--- src/rtl/full_st1_bias_ctrl_pkg.sv ---
// Shared types and constants for the stage-1 bias memory controller.
package full_st1_bias_ctrl_pkg;

  localparam int unsigned BIAS_DATA_W = 32;
  localparam int unsigned BIAS_ADDR_W = 3;
  localparam int unsigned BIAS_DEPTH  = 8;

  typedef enum logic [1:0] {
    EMPTY,
    LOADING,
    LOADED
  } bias_state_t;

  typedef struct packed {
    logic [BIAS_ADDR_W-1:0] addr;
    logic                   wr_en;
    logic                   rd_en;
  } bias_mem_ctrl_t;

endpackage

--- src/rtl/full_st1_bias_ctrl_rd_pipe.sv ---
// One-cycle read response stage: aligns rd_valid/rd_last with the memory's
// registered read data and flushes any in-flight response on reset.
module full_st1_bias_rd_pipe #(
  parameter int unsigned DATA_W = 32
) (
  input  logic              clk,
  input  logic              reset,
  input  logic              rd_accept,
  input  logic              last_in,
  input  logic [DATA_W-1:0] mem_rd_data,
  output logic              rd_valid,
  output logic [DATA_W-1:0] rd_data,
  output logic              rd_last
);

  logic valid_q;
  logic last_q;

  always_ff @(posedge clk or posedge reset) begin
    if (reset) begin
      valid_q <= 1'b0;
      last_q  <= 1'b0;
    end else begin
      valid_q <= rd_accept;
      last_q  <= rd_accept & last_in;
    end
  end

  // The memory already registers its output, so data is gated rather than re-registered.
  assign rd_valid = valid_q;
  assign rd_last  = last_q;
  assign rd_data  = valid_q ? mem_rd_data : '0;

endmodule

--- src/rtl/full_st1_bias_ctrl.sv ---
// Stage-1 bias memory sequencer/arbiter: loader writes, datapath reads, load-before-use.
// Optional: FULL_ST1_BIAS_AUTO_INC_EN replaces rd_addr with an internal wrapping read pointer.
module full_st1_bias_ctrl
  import full_st1_bias_ctrl_pkg::*;
#(
  parameter int unsigned DATA_W = BIAS_DATA_W,
  parameter int unsigned ADDR_W = BIAS_ADDR_W,
  parameter int unsigned DEPTH  = BIAS_DEPTH
) (
  input  logic              clk,
  input  logic              reset,
  input  logic              start_load,
  input  logic              ld_valid,
  input  logic [DATA_W-1:0] ld_data,
  output logic              ld_ready,
  input  logic              rd_req,
  input  logic [ADDR_W-1:0] rd_addr,
  output logic              rd_ready,
  output logic              rd_valid,
  output logic [DATA_W-1:0] rd_data,
  output logic              rd_last,
  output bias_mem_ctrl_t    mem_ctrl,
  output logic [DATA_W-1:0] mem_wr_data,
  input  logic [DATA_W-1:0] mem_rd_data,
  output logic              loaded
);

  bias_state_t       state;
  logic [ADDR_W:0]   count;
  logic              ld_accept;
  logic              rd_accept;
  logic [ADDR_W-1:0] rd_sel_addr;
  logic              rd_last_next;

  assign ld_ready  = (state == LOADING);
  assign rd_ready  = (state == LOADED) && !start_load;
  assign ld_accept = ld_valid && ld_ready;
  assign rd_accept = rd_req && rd_ready;

`ifdef FULL_ST1_BIAS_AUTO_INC_EN
  logic [ADDR_W-1:0] rd_ptr;

  always_ff @(posedge clk or posedge reset) begin
    if (reset) begin
      rd_ptr <= '0;
    end else if (start_load) begin
      rd_ptr <= '0;
    end else if (rd_accept) begin
      rd_ptr <= rd_ptr + 1'b1;
    end
  end

  assign rd_sel_addr  = rd_ptr;
  assign rd_last_next = (rd_ptr == ADDR_W'(DEPTH - 1));
`else
  assign rd_sel_addr  = rd_addr;
  assign rd_last_next = 1'b0;
`endif

  // Writes only happen in LOADING and reads only in LOADED, so the port never conflicts.
  always_comb begin
    mem_ctrl    = '0;
    mem_wr_data = '0;
    if (ld_accept) begin
      mem_ctrl.wr_en = 1'b1;
      mem_ctrl.addr  = count[ADDR_W-1:0];
      mem_wr_data    = ld_data;
    end else if (rd_accept) begin
      mem_ctrl.rd_en = 1'b1;
      mem_ctrl.addr  = rd_sel_addr;
    end
  end

  always_ff @(posedge clk or posedge reset) begin
    if (reset) begin
      state  <= EMPTY;
      count  <= '0;
      loaded <= 1'b0;
    end else if (start_load) begin
      state  <= LOADING;
      count  <= '0;
      loaded <= 1'b0;
    end else begin
      case (state)
        LOADING: begin
          if (ld_accept) begin
            count <= count + 1'b1;
            if (count == (ADDR_W + 1)'(DEPTH - 1)) begin
              state  <= LOADED;
              loaded <= 1'b1;
            end
          end
        end
        LOADED:  state <= LOADED;
        default: state <= EMPTY;
      endcase
    end
  end

  full_st1_bias_rd_pipe #(
    .DATA_W(DATA_W)
  ) u_rd_pipe (
    .clk        (clk),
    .reset      (reset),
    .rd_accept  (rd_accept),
    .last_in    (rd_last_next),
    .mem_rd_data(mem_rd_data),
    .rd_valid   (rd_valid),
    .rd_data    (rd_data),
    .rd_last    (rd_last)
  );

endmodule
--- config.mk ---
export PLATFORM = ihp-sg13g2
export DESIGN_NAME = full_st1_bias_ctrl
export DESIGN_NICKNAME = d
export VERILOG_FILES = /design/src/rtl/full_st1_bias_ctrl_pkg.sv /design/src/rtl/full_st1_bias_ctrl_rd_pipe.sv /design/src/rtl/full_st1_bias_ctrl.sv
export SDC_FILE = /design/constraint.sdc
export NUM_CORES = 1
export LEC_CHECK = 0
export BUFFER_PORTS_ARGS = -buffer_cell sg13g2_buf_4
export CORE_MARGIN = 20
export CORE_UTILIZATION = 32
export DETAILED_ROUTE_END_ITERATION = 8
export PLACE_DENSITY = 0.85
export SLEW_MARGIN = 20
export SYNTH_ARGS = -nofsm -noshare
export SYNTH_HDL_FRONTEND = slang
export SYNTH_HIERARCHICAL = 1
export SYNTH_SLANG_ARGS = --single-unit
--- constraint.sdc ---
create_clock -name clk -period 1.17 [get_ports clk]
set_clock_uncertainty 0.2 [all_clocks]
set_input_delay 0.117 -clock clk [delete_from_list [all_inputs] [get_ports clk]]
set_output_delay 0.117 -clock clk [all_outputs]
set_load 0.02 [all_outputs]
== Word-level counts from Yosys, hierarchy flattened ==
Index checks and enable logic that the tools add are counted.
Operators by class
  equality and inequality tests: 5
  $add $sub $neg: 1
  multiplexer cells: 18
  reduce and logical (&&, ||, !) cells: 10
Operators by type and width (number)
  32-bit 2-to-1 mux: 2
  4-bit 2-to-1 mux: 3
  1-bit 2-to-1 mux: 7
  2-bit 2-to-1 mux: 3
  3-bit 2-to-1 mux: 2
  3-bit by 2-bit inequality test with 1-bit output, second input constant: 2
  2-bit nonzero test: 3
  4-bit by 1-bit adder with 4-bit output, second input constant: 1
  4-bit by 3-bit == test with 1-bit output, second input constant: 1
  2-bit case mux with 2 select lines: 1
  2-bit AND reduction: 2
  1-bit logical AND: 3
  3-bit AND reduction: 1
  2-bit by 1-bit == test with 1-bit output, second input constant: 1
  2-bit == test, second input constant: 1
  1-bit logical NOT: 1
Storage, ports and cells
  logic and storage cells: 38
  register bits: 8
  bits of input ports: 72

== Depth between registers and ports, before layout ==
  depth in word-level cells: 5
  gate-level depth with buffers: 5

== Hierarchy ==
Netlist, hierarchy kept.
Modules (own cells, without submodules)
  full_st1_bias_ctrl: instances 1, area an instance 1048.7 µm², cells an instance 81, seq. area each 342.9 µm²
  full_st1_bias_rd_pipe: instances 1, area an instance 473.6 µm², cells an instance 39, seq. area each 98.0 µm²

== Least setup slack after synthesis ==
OpenSTA, ideal clock, no wires.
  kind: register to output
  from: register state[1]
  to: output mem_wr_data[10]
  slack: 211 ps
  cell stages (with the launch flop): 6
  arrival: 642 ps
  path through: dfrbpq_1 -> nand3b_1 -> buf_4 -> inv_4 -> buf_4 -> and2_1
On the way
  longest elaborated chain between the ends: 3
RTL lines
  start: declaration: line full_st1_bias_ctrl.sv:28  | bias_state_t state;
  start signal: assignment: line full_st1_bias_ctrl.sv:76  | state <= EMPTY;
  start signal: assignment: line full_st1_bias_ctrl.sv:80  | state <= LOADING;
  start signal: assignment: line full_st1_bias_ctrl.sv:89  | state <= LOADED;
  2-bit by 1-bit == test with 1-bit output: line full_st1_bias_ctrl.sv:35  | assign ld_ready = (state == LOADING);
  1-bit logical AND: line full_st1_bias_ctrl.sv:37  | assign ld_accept = ld_valid && ld_ready;
  32-bit 2-to-1 mux: line full_st1_bias_ctrl.sv:64  | if (ld_accept) begin
  end: declaration: line full_st1_bias_ctrl.sv:23  | output logic [DATA_W-1:0] mem_wr_data,
Every way passes these cells.

==> metrics.txt <==
# TYPE chip_impl_metric gauge
chip_impl_metric{name="pleak",unit="nW"} 94.4
chip_impl_metric{name="final.min_clock_period",unit="ps"} 1330
chip_impl_metric{name="arrival",unit="ps"} 1010
chip_impl_metric{name="total_area_of_multi_input_combinational_cells",unit="um^2"} 918
chip_impl_metric{name="die_h",unit="um"} 109
chip_impl_metric{name="share_clk_of_total_power",unit=""} 0.136
chip_impl_metric{name="dp.cells",unit=""} 268
chip_impl_metric{name="yosys.cell_types.count",unit=""} 20
chip_impl_metric{name="routed_wirelength",unit="mm"} 11.5
chip_impl_metric{name="num_tap_cells",unit=""} 0
chip_impl_metric{name="worst_skew_pair.late_latency",unit="ps"} 170
chip_impl_info{name="netlist.top_cell.by_area",value="sg13g2_and2_1"} 1
chip_impl_info{name="synthFlopType",value="sg13g2_dfrbpq_1"} 1
chip_impl_metric{name="post_synth.cell_area_avg",unit="um^2"} 12.7
chip_impl_metric{name="num_vias",unit=""} 1617
chip_impl_metric{name="power",unit="uW"} 991
chip_impl_metric{name="die_area",unit="mm^2"} 0.0119
chip_impl_info{name="synth_top_cells_by_count",value="sg13g2_and2_1, sg13g2_dfrbpq_1, sg13g2_inv_1, sg13g2_a21oi_1, sg13g2_nor2_1"} 1
chip_impl_metric{name="max_clock_freq",unit="MHz"} 751
chip_impl_info{name="critical_path.endpoint_type",value="primary output"} 1
chip_impl_metric{name="power_report.internal_total",unit="uW"} 750
chip_impl_metric{name="place_hpwl",unit="mm"} 6.94
chip_impl_metric{name="final-seq-area",unit="um^2"} 445
chip_impl_metric{name="combinationalPowerShare",unit=""} 0.440
chip_impl_info{name="clk_root_buffer_cell",value="sg13g2_buf_2"} 1
chip_impl_metric{name="drtIter0Drc",unit=""} 251
chip_impl_metric{name="postSynthCellCount",unit=""} 120
chip_impl_metric{name="clkTransAtPathRegs",unit="ps"} 70
chip_impl_metric{name="detail_route.wl_per_cell",unit="um"} 40.3
chip_impl_info{name="rsz0062_at_grt",value="true"} 1
chip_impl_metric{name="timing.final.crit_share",unit=""} 1.14
chip_impl_metric{name="rows",unit=""} 17
chip_impl_metric{name="htree_num_levels",unit=""} 1
chip_impl_metric{name="insertedDiodeCount",unit=""} 0
chip_impl_metric{name="mappedNetlistArea",unit="mm^2"} 0.00152
chip_impl_metric{name="max_fanout_violation_count",unit=""} 0
chip_impl_metric{name="detail_route.first_pass.iterations",unit=""} 4
chip_impl_metric{name="grt_usage",unit=""} 0.111
chip_impl_metric{name="yosys_warnings",unit=""} 4
chip_impl_metric{name="flow.area_growth_from_synthesis",unit="%"} 177
chip_impl_info{name="violations",value="negative setup slack"} 1
chip_impl_metric{name="sequentialPowerShare",unit=""} 0.425
chip_impl_metric{name="net_load_switching_power",unit="uW"} 241
chip_impl_metric{name="nFillCells",unit=""} 67
chip_impl_info{name="timing.hold.worst.class",value="input port to register"} 1
chip_impl_metric{name="antenna_found_initial",unit=""} 0
chip_impl_metric{name="boundaryPins",unit=""} 146
chip_impl_metric{name="worstMarginPinSlew",unit="ps"} 237
chip_impl_metric{name="worst-path-max-fanout",unit=""} 4
chip_impl_info{name="outcome",value="finished, violations left"} 1
chip_impl_info{name="yosys.cell_count.top_type",value="sg13g2_and2_1"} 1
chip_impl_metric{name="finalNetCount",unit=""} 358
chip_impl_metric{name="port_buffers",unit=""} 145
chip_impl_metric{name="instances_no_fill",unit=""} 285
chip_impl_metric{name="numClockSinks",unit=""} 9
chip_impl_metric{name="final.setup.tns",unit="ps"} -4600
chip_impl_metric{name="finalMaxSlewViolations",unit=""} 0
chip_impl_metric{name="cts_max_path_buffers",unit=""} 2
chip_impl_metric{name="synth_seq_area_share",unit=""} 0.290
chip_impl_metric{name="postSynthRegisterBits",unit=""} 9
chip_impl_metric{name="antenna_violating_nets_post_route",unit=""} 0
chip_impl_metric{name="floorplan.initialDensity",unit=""} 0.345
chip_impl_info{name="tritoncts",value="built"} 1
chip_impl_metric{name="chipWidth",unit="um"} 109
chip_impl_metric{name="report.final.setup_viol",unit=""} 40
chip_impl_metric{name="gr-total-overflow",unit=""} 0
chip_impl_metric{name="vdd_drop_max",unit="V"} 0.00292
chip_impl_metric{name="cts_buffers",unit=""} 3
chip_impl_metric{name="grt_pass1_vias",unit=""} 1471
chip_impl_metric{name="syn_nets",unit=""} 192
chip_impl_metric{name="power.switching_fraction",unit=""} 0.243
chip_impl_metric{name="layout-drive-gt1-share",unit=""} 0.639
chip_impl_metric{name="timing.max_cap.violations",unit=""} 0
chip_impl_metric{name="drt-vias-per-instance",unit=""} 5.67
chip_impl_metric{name="power.density",unit="mW/mm^2"} 235
chip_impl_metric{name="hold_viol",unit=""} 0
chip_impl_metric{name="core_region_area",unit="mm^2"} 0.00441
chip_impl_metric{name="drc_errors",unit=""} 0
chip_impl_info{name="worst_setup_sp_type",value="register"} 1
chip_impl_metric{name="gp_congestion",unit=""} 0.661
chip_impl_metric{name="slew_headroom",unit=""} 0.906
chip_impl_metric{name="synthDominantCellAreaShare",unit=""} 0.387
chip_impl_metric{name="worst-endpoint-required",unit="ps"} 850
chip_impl_metric{name="grt_pass1_wl",unit="mm"} 13.7
chip_impl_info{name="synth.area.top_cells",value="sg13g2_and2_1, sg13g2_dfrbpq_1, sg13g2_buf_8, sg13g2_a21o_1, sg13g2_a21oi_1"} 1
chip_impl_metric{name="grt_start_max_net_pins",unit=""} 9
chip_impl_metric{name="setup_slack",unit="ps"} -162
chip_impl_info{name="crit_type",value="register to primary output"} 1
==> per-layer routing <==
metal | GRT usage | routed length (um) | part of all wire
Metal2 | 0.250 | 4790 | 0.42
Metal3 | 0.195 | 5740 | 0.50
Metal4 | 0.00523 | 961 | 0.084
Metal5 | 0 | 0 | 0
==> layout make-up <==
class,instances,share of cell area
Sequential cell,9,0.105
Clock buffer,3,0.00645
Inverter,9,0.0129
Multi-Input combinational cell,92,0.218
Timing Repair Buffer,170,0.654
Tie cell,1,0.00172
Clock inverter,1,0.00129
==> worst paths after layout <==
kind	to	from	slack, ps	depth (start not counted)
max	mem_ctrl[3]	state[1]$_DFFE_PP0P_	-160	5
min	u_rd_pipe/rd_valid$_DFF_PP0_	start_load	80	4
max reg2reg	count[2]$_DFFE_PP0P_	state[1]$_DFFE_PP0P_	-80	6
min reg2reg	count[3]$_DFFE_PP0P_	count[3]$_DFFE_PP0P_	150	2
max in group asynchronous	count[0]$_DFFE_PP0P_	reset	190	3
min in group asynchronous	u_rd_pipe/rd_last$_DFF_PP0_	reset	410	3
==> logic make-up after synthesis <==
kind of cell / Yosys count / synth area share
compound gates: 12 / 0.0810
xor+xnor: 1 / 0.00954
buf+inv: 18 / 0.136
flops: 9 / 0.290
other cells: 1 / 0.00477
simple gates: 79 / 0.479
==> power by group through the flow <==
| stage | clock network, mW | logic, mW | registers [mW] |
|---|---|---|---|
| 2_1_floorplan | 0 | 0.0952 | 0.426 |
| 4_1_cts | 0.122 | 0.385 | 0.421 |
| 3_5_place_dp | 0 | 0.303 | 0.427 |
| 5_1_grt | 0.150 | 0.450 | 0.420 |
| 6_report | 0.134 | 0.436 | 0.421 |
| 3_3_place_gp | 0 | 0.298 | 0.427 |
==> sequential cells by signal, summed over array words and instances (netlist names) <==
register / count
count: 4
state: 2
loaded: 1
u_rd_pipe/rd_last: 1
u_rd_pipe/rd_valid: 1
==> layout by cell type, fill, tap and decap left out <==
master                netlist  layout
sg13g2_buf_4                3     108
sg13g2_and2_1              65      53
sg13g2_buf_8                4      44
sg13g2_buf_1                2      13
sg13g2_and2_2               0      12
sg13g2_inv_1                8       9
sg13g2_dfrbpq_1             9       7
sg13g2_buf_2                0       6
sg13g2_nor2_2               0       5
sg13g2_a21oi_1              5       4
sg13g2_a21o_1               4       4
sg13g2_o21ai_1              3       3
sg13g2_nand4_1              2       2
sg13g2_dlygate4sd3_1        0       2
sg13g2_dfrbpq_2             0       2
sg13g2_nand2b_1             2       1
sg13g2_or3_2                1       1
sg13g2_nand2b_2             0       1
sg13g2_a21oi_2              0       1
sg13g2_nand3b_1             1       1
sg13g2_xnor2_1              1       1
sg13g2_nor3_2               1       1
sg13g2_inv_4                1       1
sg13g2_nand2_1              1       1
sg13g2_or3_1                1       1
sg13g2_tielo                1       1
==> critical path, cell delays in order (launching register included) <==
cell,delay [ps]
sg13g2_dfrbpq_2,200
sg13g2_nand3b_1,200
sg13g2_buf_2,180
sg13g2_nor2_2,70
sg13g2_a21o_1,110
sg13g2_buf_8,90
==> what timing repair did <==
action                                  in CTS  in global routing
endpoints found under the setup margin      32                 45
hold buffers                                 2                  0
pin swaps                                   26                 12
cloned                                       0                  0
setup buffers                                4                  7
gates resized for setup                     47                 30
endpoints found under the hold margin        4                  0
==> stage by stage <==
stage	hold slack [ps]	area (um^2)	setup slack (ps)	utilization
after floorplan	-30.3	1520	211	-
after global placement	82.1	3560	71.6	0.807
after detailed placement	93.6	3560	53.0	0.807
after CTS	-0.891	4020	-68.6	0.912
after global routing	78.9	4220	-229	0.956
final	75.2	4220	-162	0.956
Note: power is estimated with default switching activity, not from simulation.
